==> config.mk <==
export PLATFORM = asap7
export DESIGN_NAME = sub100_pipe
export DESIGN_NICKNAME = d
export VERILOG_FILES = /design/src/rtl/adder_pkg.sv /design/src/rtl/cla_slice.sv /design/src/rtl/sub100_pipe.sv
export SDC_FILE = /design/constraint.sdc
export NUM_CORES = 1
export LEC_CHECK = 0
export BUFFER_PORTS_ARGS = -buffer_cell BUFx2_ASAP7_75t_R
export CORE_ASPECT_RATIO = 2
export CORE_MARGIN = 1.2
export CORE_UTILIZATION = 60
export CORNER = BC
export DETAILED_ROUTE_END_ITERATION = 6
export PLACE_DENSITY = 0.81
export SLEW_MARGIN = 15
export SYNTH_ARGS = -nofsm -noshare
export SYNTH_HDL_FRONTEND = slang
export SYNTH_SLANG_ARGS = --single-unit
==> constraint.sdc <==
# times in ps, capacitances in fF
create_clock -name clk -period 698 [get_ports clk]
set_input_delay 104.7 -clock clk [delete_from_list [all_inputs] [get_ports clk]]
set_output_delay 104.7 -clock clk [all_outputs]
set_load 2 [all_outputs]
==> src/rtl/adder_pkg.sv <==
// Shared defaults for the wide adder/subtractor family (sub100_pipe, Adder100).
package adder_pkg;
  localparam int DEF_WIDTH = 100;
  localparam int DEF_SEG   = 25;
  localparam int DEF_NSEG  = DEF_WIDTH / DEF_SEG;
endpackage

==> src/rtl/cla_slice.sv <==
// Combinational SEG-bit carry-lookahead adder: sum = a + b + cin.
module cla_slice #(
  parameter int SEG = 25
) (
  input  logic [SEG-1:0] a,
  input  logic [SEG-1:0] b,
  input  logic           cin,
  output logic [SEG-1:0] sum,
  output logic           cout
);
  logic [SEG-1:0] g;
  logic [SEG-1:0] p;
  logic [SEG:0]   c;

  assign g = a & b;
  assign p = a ^ b;

  // Each carry is built directly from generate/propagate terms, so no carry
  // depends on a previously computed carry (flat lookahead, no ripple).
  always_comb begin
    logic acc;
    logic term;
    acc  = 1'b0;
    term = 1'b0;
    c    = '0;
    c[0] = cin;
    for (int i = 0; i < SEG; i++) begin
      term = cin;
      for (int m = 0; m <= i; m++) term = term & p[m];
      acc = term;
      for (int j = 0; j <= i; j++) begin
        term = g[j];
        for (int m = j + 1; m <= i; m++) term = term & p[m];
        acc = acc | term;
      end
      c[i+1] = acc;
    end
  end

  assign sum  = p ^ c[SEG-1:0];
  assign cout = c[SEG];
endmodule

==> src/rtl/sub100_pipe.sv <==
// Pipelined wide subtractor: diff = a - b - bin computed as a + ~b + ~bin,
// one SEG-bit lookahead slice resolved per stage, carry registered between
// stages. Whole pipeline stalls when the output is held by backpressure.
module sub100_pipe
  import adder_pkg::*;
#(
  parameter int WIDTH = DEF_WIDTH,
  parameter int SEG   = DEF_SEG
) (
  input  logic             clk,
  input  logic             rst,
  input  logic             in_valid,
  output logic             in_ready,
  input  logic [WIDTH-1:0] a,
  input  logic [WIDTH-1:0] b,
  input  logic             bin,
  output logic             out_valid,
  input  logic             out_ready,
  output logic [WIDTH-1:0] diff,
  output logic             bout
);
  localparam int NSEG = WIDTH / SEG;

  // Index 0 is the operand register loaded on acceptance; stage k reads
  // register k and writes register k+1. Register NSEG is the output.
  logic [NSEG:0]                 vld_pipe_q, vld_pipe_d;
  logic [NSEG:0]                 cy_q, cy_d;
  logic [NSEG:0][WIDTH-1:0]      dif_q, dif_d;
  logic [NSEG-1:0][WIDTH-1:0]    opa_q, opa_d;
  logic [NSEG-1:0][WIDTH-1:0]    opb_q, opb_d;

  logic [NSEG-1:0][SEG-1:0]      sum;
  logic [NSEG-1:0]               cout;
  logic                          adv;

  // Slice k of the operands is resolved in stage k; b is inverted here so
  // the registered operands stay in their original form.
  for (genvar k = 0; k < NSEG; k++) begin : g_slice
    cla_slice #(.SEG(SEG)) u_slice (
      .a    (opa_q[k][k*SEG +: SEG]),
      .b    (~opb_q[k][k*SEG +: SEG]),
      .cin  (cy_q[k]),
      .sum  (sum[k]),
      .cout (cout[k])
    );
  end

  // The last operand register only feeds its top slice; fold the rest away.
  logic unused_ok;
  assign unused_ok = ^{opa_q[NSEG-1], opb_q[NSEG-1]};

  // The only stall source is a held output; reset forces ready high.
  assign adv      = !(vld_pipe_q[NSEG] && !out_ready);
  assign in_ready = rst || adv;

  assign out_valid = vld_pipe_q[NSEG];
  assign diff      = dif_q[NSEG];
  assign bout      = ~cy_q[NSEG];

  // Next-state: hold everything on stall, otherwise shift every stage by one.
  always_comb begin
    vld_pipe_d = vld_pipe_q;
    cy_d       = cy_q;
    dif_d      = dif_q;
    opa_d      = opa_q;
    opb_d      = opb_q;
    if (adv) begin
      vld_pipe_d[0] = in_valid;
      opa_d[0]      = a;
      opb_d[0]      = b;
      cy_d[0]       = ~bin;
      dif_d[0]      = '0;
      for (int k = 0; k < NSEG; k++) begin
        vld_pipe_d[k+1]              = vld_pipe_q[k];
        cy_d[k+1]                    = cout[k];
        dif_d[k+1]                   = dif_q[k];
        dif_d[k+1][k*SEG +: SEG]     = sum[k];
      end
      for (int k = 1; k < NSEG; k++) begin
        opa_d[k] = opa_q[k-1];
        opb_d[k] = opb_q[k-1];
      end
    end
  end

  // Pipeline registers; carry resets to 1 so bout reads 0 out of reset.
  always_ff @(posedge clk) begin
    if (rst) begin
      vld_pipe_q <= '0;
      cy_q       <= '1;
      dif_q      <= '0;
      opa_q      <= '0;
      opb_q      <= '0;
    end else begin
      vld_pipe_q <= vld_pipe_d;
      cy_q       <= cy_d;
      dif_q      <= dif_d;
      opa_q      <= opa_d;
      opb_q      <= opb_d;
    end
  end
endmodule

==> results.toml, run 1 <==
[global_route]
busiest_layer = "M2"
grt_pass1_wl_um = 12500
grt_pass1_vias = 25600
grtUsagem2 = 0.240
grt_max_degree = 143
use_m3 = 0.201
grt_usage = 0.0986
use_m4 = 0.0188
grt_overflow_total = 0

[route]
viasPerCell = 7.36
drt-total-wl_um = 7740
drt_iter0_markers = 1248
drc_errors = 0
wire_per_inst_um = 2.07
ant_nets = 0
firstDrtPassIters = 4
vias = 27500

[clock_network]
cts.repair.resized = 0
htree_levels = 2
tritoncts = "done"
clock_sinks = 760
cts_setup_buffers = 0
cts_hold_buf = 0
insertion_delay_ps = 77
root_buffer = "BUFx8"
cts_inserted_buffers = 35
cts.clk_slew.worst_paths_ps = 21
cts_max_path_buffers = 3

[floorplan]
fp.dieW_um = 22.1
design.core.area_sq_um = 767
rows = 145
pin_count = 308
start_util = 0.605
die_height_um = 41.7
die-area_sq_um = 921

[place]
gp_congestion = 0.574
hpwl_um = 5290
dp_cells = 3671
io_buffers = 307
place_ws_ps = 104

[timing]
whs_ps = 37.4
finalHoldViolations = 0
slew_violations = 0
grt_setup_unrepaired = "no"
max_freq_mhz = 1700
fin_crit_sh = 0.842
min_period_ps = 588
setup_viol = 0
worst_slack_ps = 110
slew_headroom = 0.188
worstMarginPinSlew_ps = 260
timing.setup.tns_ps = 0
finClkSkew_ps = 9.38

[worst_hold_path]
worstHoldStart = "vld_pipe_q[3]$_SDFFE_PP0N_"
min_path_type = "reg2reg"
hold_depth = 1
hold_end = "vld_pipe_q[4]$_SDFFE_PP0N_"

[synth]
synth_cell_types = 39
ys_ff_latch = 760
synth_nets = 3695
ys_seq_area_frac = 0.477
synthCells = 3398
avgSynthCellArea_sq_um = 0.137
ys_warn_count = 1
syn_area_sq_um = 464

[layout]
stdcell_count = 3732
fill_cells = 3634
nNetsFinal = 3715
antennaDiodeCount = 0
layout-drive-gt1-share = 0.402
syn_to_final_growth_pct = 5.00

[critical_path]
cp_slowest_cell = "DFFHQNx1"
crit_arrival_ps = 661
cp_common_cell = "FAx1"
ff2ff_path_depth = 29
end_kind = "flip-flop"
slowest_delay_ps = 48
crit_type = "reg2reg"
path_max_fanout = 2
r2r_setup_slack_ps = 110
cp.required_ps = 771
timing.rr.end = "diff[88]$_SDFFE_PP0N_"
startpoint_type = "flip-flop"
r2r-start = "cy_q[3]$_SDFFE_PP1N_"

[flow_run]
maxCapViolations = 0

[power]
total_power_mw = 3.60
power_density_nw_per_um2 = 7370
max-vdd-ir-drop_v = 0.00323
p_leak_nw = 322

[outcome]
outcome = "finished clean"
how the worst max path moves through the flow:
| stage | start | end | slack (ps) | cells past startpoint |
|---|---|---|---|---|
| after floorplan | cy_q[0]$_SDFFE_PP1N_ | dif_q[116]$_SDFFE_PP0N_ | 141 | 33 |
| after global placement | cy_q[3]$_SDFFE_PP1N_ | diff[88]$_SDFFE_PP0N_ | 110 | 29 |
| after detailed placement | cy_q[3]$_SDFFE_PP1N_ | diff[88]$_SDFFE_PP0N_ | 104 | 29 |
| after CTS | cy_q[0]$_SDFFE_PP1N_ | dif_q[116]$_SDFFE_PP0N_ | 109 | 33 |
| after global routing | cy_q[0]$_SDFFE_PP1N_ | dif_q[116]$_SDFFE_PP0N_ | 84 | 33 |
| final | cy_q[3]$_SDFFE_PP1N_ | diff[88]$_SDFFE_PP0N_ | 110 | 29 |
where the power goes:
group	switching, mW	internal (mW)
Sequential	0.0836	1.81
Clock	0.575	0.519
Combinational	0.262	0.344
Yosys cell counts (all sizes together):
cell	number	area share
AO221	9	0.0028
AOI221	2	0.00088
AOI21	4	0.0010
OAI22	3	0.00094
AO21	13	0.0025
AO211	1	0.00050
OR3	10	0.0019
AO22	8	0.0023
AND3	6	0.0012
AND4	6	0.0013
XNOR2	26	0.0090
XOR2	7	0.0024
OA211	754	0.19
OR4	1	0.00022
OA21	4	0.00088
BUF	352	0.056
INV	503	0.048
AOI22	5	0.0016
NAND2	629	0.12
AND2	15	0.0028
OR2	137	0.026
DFFHQN	760	0.48
FA	92	0.040
AND5	1	0.00025
NOR2	13	0.0024
MAJ	29	0.0082
AO32	1	0.00025
OAI21	3	0.00075
AO222	4	0.0015
logic make-up after synthesis:
group | share of synthesized area
buffers and inverters | 0.103
AND/OR/NAND/NOR | 0.155
AO/OA/AOI/OAI | 0.205
flip-flops | 0.477
adder cells (fa/ha/maj) | 0.0486
XOR/XNOR | 0.0115
cell type report:
| class | count | area (sq um) | area share |
|---|---|---|---|
| Sequential cell | 760 | 222 | 0.454 |
| Multi-Input combinational cell | 1783 | 195 | 0.400 |
| Timing Repair Buffer | 335 | 25.8 | 0.0528 |
| Inverter | 503 | 22.1 | 0.0453 |
| Clock buffer | 45 | 12.3 | 0.0253 |
| Tap cell | 290 | 8.46 | 0.0173 |
| Clock inverter | 16 | 2.30 | 0.00472 |
metal layers:
metal | vias up | share of wire | routed length, um
M1 | 10900 | - | -
M2 | 15100 | 0.39 | 3030
M3 | 1274 | 0.50 | 3860
M4 | 167 | 0.083 | 644
M5 | 2 | 0.027 | 212
M6 | 0 | 0 | 0
M7 | - | 0 | 0
sequential cells by signal (all words and copies together), names as in the netlist:
signal      count
cy_q            5
dif_q         150
diff          100
opa_q         250
opb_q         250
vld_pipe_q      5
worst max-delay path, delay by kind of cell, from the launching register on:
family / cells / cell delay [ps]
adders and majority gates: 14 / 297
DFF: 1 / 48
buffers and inverters: 13 / 193
and+or+nand+nor: 1 / 19
AOI/OAI and AO/OA: 1 / 26
cell usage in the layout, fill, tap and decap left out, drive strengths merged, types with 7 or more instances in the layout:
master	Yosys	layout
AO221	9	9
XNOR2	26	26
AO22	8	8
DFFHQN	760	760
OR3	10	10
OA211	754	754
BUF	352	380
AO21	13	13
FA	92	92
XOR2	7	7
MAJ	29	29
NOR2	13	13
INV	503	517
AND2	15	15
NAND2	629	629
OR2	137	137
per-stage QoR:
stage	util	instance area, sq um
2_1_floorplan	-	464
3_3_place_gp	0.616	473
3_5_place_dp	0.616	473
4_1_cts	0.635	488
5_1_grt	0.635	488
6_report	0.635	488
(Power assumes the default switching activity.)
==> run 2, diff against run 1 <==
--- a/config.mk
+++ b/config.mk
@@ -5,6 +5,7 @@
 export SDC_FILE = /design/constraint.sdc
 export NUM_CORES = 1
 export LEC_CHECK = 0
+export ABC_AREA = 1
 export BUFFER_PORTS_ARGS = -buffer_cell BUFx2_ASAP7_75t_R
 export CORE_ASPECT_RATIO = 2
 export CORE_MARGIN = 1.2
==> constraint.sdc (replaced) <==
# times in ps, capacitances in fF
create_clock -name clk -period 580 [get_ports clk]
set_input_delay 87 -clock clk [delete_from_list [all_inputs] [get_ports clk]]
set_output_delay 87 -clock clk [all_outputs]
set_load 2 [all_outputs]
==> run 2 against run 1 <==
The run now ends with max-slew violations unresolved. Critical path depth is 3 higher. Largest power group unchanged. Flip-flop and latch count stayed put. Sequential power is 20% higher. Die area hardly changed. Area after synthesis hardly changed. Clock skew is 1.2 ps lower. Maximum frequency is 3.2% higher. Clock-buffer cell count is 12 higher. Cell count is 0.19% higher. Via count is 0.83% lower. Final area is 0.56% higher. Core utilization is 0.35 points higher.
==> results.toml, run 2 <==
[worst_hold_path]
min_path_type = "reg2reg"

[power]
power_density_nw_per_um2 = 9090
p_leak_nw = 300
total_power_mw = 4.46
max-vdd-ir-drop_v = 0.00374

[timing]
min_period_ps = 570
grt_setup_unrepaired = "yes"
setup_viol = 0
finalHoldViolations = 0
whs_ps = 28.0
timing.setup.tns_ps = 0
worstMarginPinSlew_ps = 333
finClkSkew_ps = 8.21
fin_crit_sh = 0.982
slew_violations = 27
slew_headroom = -0.0400
max_freq_mhz = 1760

[synth]
synth.area.top_cells = "DFFHQNx1 48%, OA21x2 13%, AOI21x1 8.2%"
synth_top_area_share = 0.477
yosys.area_share.xor_xnor = 0.00836
ys_seq_area_frac = 0.477
async_flop_share = 0
synthCells = 3392
synth_common_cells = "760 x DFFHQNx1, 586 x OA21x2, 460 x INVx1"
synth_top_area_cell = "DFFHQNx1"
synth_cell_types = 38
syn_area_sq_um = 464
synth_compound_area_frac = 0.322
avgSynthCellArea_sq_um = 0.137
ys.flop_type = "DFFHQNx1"
synth_comb_area_leader = "compound AO/OA/AOI/OAI gates"
ys_warn_count = 1
synth.most_common_cell = "DFFHQNx1"
synth_adder_area_share = 0.0424
synth-simple-area-share = 0.0494
synth_nets = 3689
ys_ff_latch = 760

[layout]
final_cell_mix = "760 x DFFHQNx1, 586 x OA21x2, 456 x INVx1, 332 x AO21x1, 326 x AOI21x1"
regArea_sq_um = 222
nNetsFinal = 3722
multi_input_comb_area_sq_um = 196
layout-drive-gt1-share = 0.351
fin_area_sq_um = 490
reg_top3 = "opa_q (250), opb_q (250), dif_q (150)"
antennaDiodeCount = 0
fill_cells = 3719
stdcell_count = 3739
syn_to_final_growth_pct = 5.65
layout_commonest_cell = "DFFHQNx1"

[route]
viasPerCell = 7.29
drt_iter0_markers = 743
wire_per_inst_um = 2.09
drc_errors = 0
wl_m4_um = 627
firstDrtPassIters = 4
wl_m2_um = 3020
drt-total-wl_um = 7830
ant_nets = 0
m3_length_um = 3970
vias = 27200

[clock_network]
htree_levels = 2
cts_inserted_buffers = 34
cts.clk_slew.worst_paths_ps = 17
insertion_delay_ps = 73
clock_sinks = 760
tritoncts = "done"
root_buffer = "BUFx8"
cts_max_path_buffers = 3

[flow_run]
maxCapViolations = 0

[outcome]
outcome = "complete, but fails checks"
violations = "max-slew violations"

[floorplan]
die_height_um = 41.7
start_util = 0.605
pin_count = 308
design.core.area_sq_um = 767
die-area_sq_um = 921
fp.dieW_um = 22.1
rows = 145

[critical_path]
slowest_delay_ps = 43
startpoint_type = "flip-flop"
path_buf_inv = 15
cp_top_family = "adder cells"
end_kind = "flip-flop"
cp_slowest_cell = "FAx1"
crit_arrival_ps = 633
cp.required_ps = 643
crit_type = "reg2reg"
path_max_fanout = 2
cp_common_cell = "FAx1"

[global_route]
grt_max_degree = 163
grt_usage = 0.101
grt_overflow_total = 0
grt_pass1_vias = 26200
grt_pass1_wl_um = 12700

[place]
dp_cells = 3676
placed_area_sq_um = 474
io_buffers = 307
gp_congestion = 0.575
hpwl_um = 5370
run 2: final cells by class:
class                      count  area share
clock buffer                  57      0.0310
multi-input combinational   1811       0.400
tap                          290      0.0172
sequential                   760       0.452
clock inverter                 3     0.00158
timing repair buffer         350      0.0561
inverter                     468      0.0423
run 2: per-stage QoR:
step | worst slack (ps) | util
2_1_floorplan | 28.3 | -
3_3_place_gp | -4.29 | 0.617
3_5_place_dp | -5.80 | 0.617
4_1_cts | 0.368 | 0.638
5_1_grt | -17.9 | 0.639
6_report | 10.3 | 0.639
run 2: repair_timing:
action | CTS | global route
setup buffers | 0 | 1
pin swaps | 3 | 15
gates resized for setup | 0 | 2
cloned | 0 | 0
endpoints found under the setup margin | 2 | 4
hold buffers | 0 | 0
run 2: power by group:
group	internal [mW]	switching (mW)
Sequential	2.18	0.0950
Clock	0.739	0.659
Combinational	0.426	0.356
Total	3.35	1.11
run 2: final timing paths:
check / start / to / slack, ps / cells past startpoint
worst max-delay path: opb_q[0]$_SDFFE_PP0N_ / dif_q[115]$_SDFFE_PP0N_ / 10 / 32
worst min-delay path: opa_q[299]$_SDFFE_PP0N_ / opa_q[399]$_SDFFE_PP0N_ / 28 / 1
worst max register to register: opb_q[0]$_SDFFE_PP0N_ / dif_q[115]$_SDFFE_PP0N_ / 10 / 32
worst min register to register: opa_q[299]$_SDFFE_PP0N_ / opa_q[399]$_SDFFE_PP0N_ / 28 / 1
run 2: logic make-up after synthesis:
family                     Yosys count
DFF                                760
adders and majority gates           99
buffers and inverters              821
AOI/OAI and AO/OA                 1432
xor gates and xnor gates            24
and+or+nand+nor                    256
run 2: per-layer routing:
metal	part of all wire	global-route usage	up-vias
M5	0.028	0.0213	0
M6	0	0	0
M1	-	-	10900
M4	0.080	0.0220	164
M7	0	0	-
M2	0.39	0.239	15000
M3	0.51	0.209	1145
==> run 3, diff against run 2 <==
--- a/config.mk
+++ b/config.mk
@@ -7,13 +7,12 @@
 export LEC_CHECK = 0
 export ABC_AREA = 1
 export BUFFER_PORTS_ARGS = -buffer_cell BUFx2_ASAP7_75t_R
-export CORE_ASPECT_RATIO = 2
 export CORE_MARGIN = 1.2
 export CORE_UTILIZATION = 60
 export CORNER = BC
 export DETAILED_ROUTE_END_ITERATION = 6
 export PLACE_DENSITY = 0.81
-export SLEW_MARGIN = 15
+export RECOVER_POWER = 100
 export SYNTH_ARGS = -nofsm -noshare
 export SYNTH_HDL_FRONTEND = slang
 export SYNTH_SLANG_ARGS = --single-unit
==> run 3 against run 2 <==
The run ends with max-capacitance violations, max-slew violations unresolved. Setup slack improved by 0.089 ps. Sequential share of layout area increased by 0.077 points. Combinational power increased by 1%. Clock skew increased by 1.4 ps. Die area decreased by 0.88%. Critical path depth decreased by 1. Non-clock buffer count decreased by 4. First-iteration DRC count increased by 4.0%. Sequential power about the same. Critical endpoint unchanged. Largest power group unchanged. Highest routed layer unchanged.
==> results.toml, run 3 (same netlist as run 2, synthesis figures left out) <==
[outcome]
outcome = "complete, but fails checks"
violations = "max-capacitance violations, max-slew violations"

[place]
dp_cells = 3636
hpwl_um = 5610
gp_congestion = 0.574
io_buffers = 307

[power]
p_seq_frac = 0.504
max-vdd-ir-drop_v = 0.00402
p_sw_frac = 0.252
switching_power_mw = 1.14
p_comb_frac = 0.175
power_density_nw_per_um2 = 9250
power_frac_clock = 0.321
p_leak_nw = 301
power.internal_mw = 3.39

[layout]
syn_to_final_growth_pct = 5.48
final_cell_mix = "760 x DFFHQNx1, 586 x OA21x2, 458 x INVx1, 332 x AO21x1, 326 x AOI21x1"
stdcell_count = 3708
antennaDiodeCount = 0
nNetsFinal = 3722
reg_top3 = "opa_q (250), opb_q (250), dif_q (150)"
layout-drive-gt1-share = 0.351
fin_util = 0.640
layout_commonest_cell = "DFFHQNx1"

[floorplan]
rows = 102
pin_count = 308
start_util = 0.607
design.core.area_sq_um = 764
fp.dieW_um = 30.2
die-area_sq_um = 913
die_height_um = 30.2

[route]
drc_errors = 0
wire_per_inst_um = 2.20
drt_iter0_markers = 773
firstDrtPassIters = 4
vias = 27800
viasPerCell = 7.51
ant_nets = 0
drt-total-wl_um = 8160

[flow_run]
maxCapViolations = 1

[critical_path]
cp.required_ps = 638
path_buf_inv = 14
path_max_fanout = 2
crit_type = "reg2reg"
startpoint_type = "flip-flop"
slowest_delay_ps = 45
cp_top_family = "adder cells"
cp_common_cell = "FAx1"
cp_slowest_cell = "DFFHQNx1"
end_kind = "flip-flop"
crit_arrival_ps = 628

[timing]
finClkSkew_ps = 9.59
slew_violations = 120
slew_headroom = -0.269
min_period_ps = 570
worstMarginPinSlew_ps = 406
max_freq_mhz = 1760
grt_setup_unrepaired = "yes"
finalHoldViolations = 0
fin_crit_sh = 0.982
timing.setup.tns_ps = 0
setup_viol = 0

[clock_network]
cts_inserted_buffers = 38
tritoncts = "done"
cts.clk_slew.worst_paths_ps = 16
cts_max_path_buffers = 3
root_buffer = "BUFx8"
insertion_delay_ps = 76
htree_levels = 2
clock_sinks = 760

[global_route]
grt_max_degree = 131
grt_usage = 0.105
grt_pass1_vias = 26000
grt_pass1_wl_um = 13100
grt_overflow_total = 0

[worst_hold_path]
min_path_type = "reg2reg"
[run 3: power groups by stage]
stage / logic, mW / clock network (mW) / registers [mW]
after floorplan: 0.681 / 0 / 2.33
after global placement: 0.769 / 0 / 2.34
after detailed placement: 0.777 / 0 / 2.35
after CTS: 0.782 / 1.46 / 2.29
after global routing: 0.828 / 1.52 / 2.29
final: 0.792 / 1.46 / 2.28
[run 3: per-stage QoR]
step	total power [mW]	hold WS, ps	area [sq um]	setup WS [ps]
2_1_floorplan	3.02	34.3	464	28.3
3_3_place_gp	3.11	34.9	473	1.51
3_5_place_dp	3.12	35.1	473	-3.26
4_1_cts	4.53	24.2	489	0.904
5_1_grt	4.63	23.3	490	-23.0
6_report	4.53	29.8	490	10.4
[run 3: cell type report]
class / instances / area (sq um)
tap: 256 / 7.46
timing repair buffer: 346 / 27.0
clock inverter: 6 / 0.962
clock buffer: 61 / 15.8
multi-input combinational: 1811 / 196
inverter: 468 / 20.7
sequential: 760 / 222
fill: 3643 / 275
[run 3: worst paths after layout]
check / start / end / slack, ps / cells past startpoint
worst max register to register: cy_q[0]$_SDFFE_PP1N_ / dif_q[115]$_SDFFE_PP0N_ / 10 / 31
worst min register to register: opa_q[283]$_SDFFE_PP0N_ / opa_q[383]$_SDFFE_PP0N_ / 30 / 1
worst max-delay path: cy_q[0]$_SDFFE_PP1N_ / dif_q[115]$_SDFFE_PP0N_ / 10 / 31
worst min-delay path: opa_q[283]$_SDFFE_PP0N_ / opa_q[383]$_SDFFE_PP0N_ / 30 / 1
[run 3: layer usage]
metal  vias up  routed length (um)  share of wire  GRT usage
M1       10900                   -              -          -
M2       15400                3250           0.40      0.260
M3        1281                3990           0.49      0.209
M4         215                 712          0.087     0.0243
M5           0                 205          0.025     0.0190
M6           0                   0              0          0
M7           -                   0              0          0
[run 3: what timing repair did]
item,CTS,global route
pin swaps,2,14
endpoints found under the setup margin,2,5
hold buffers,0,0
gates resized for setup,0,2
setup buffers,1,3
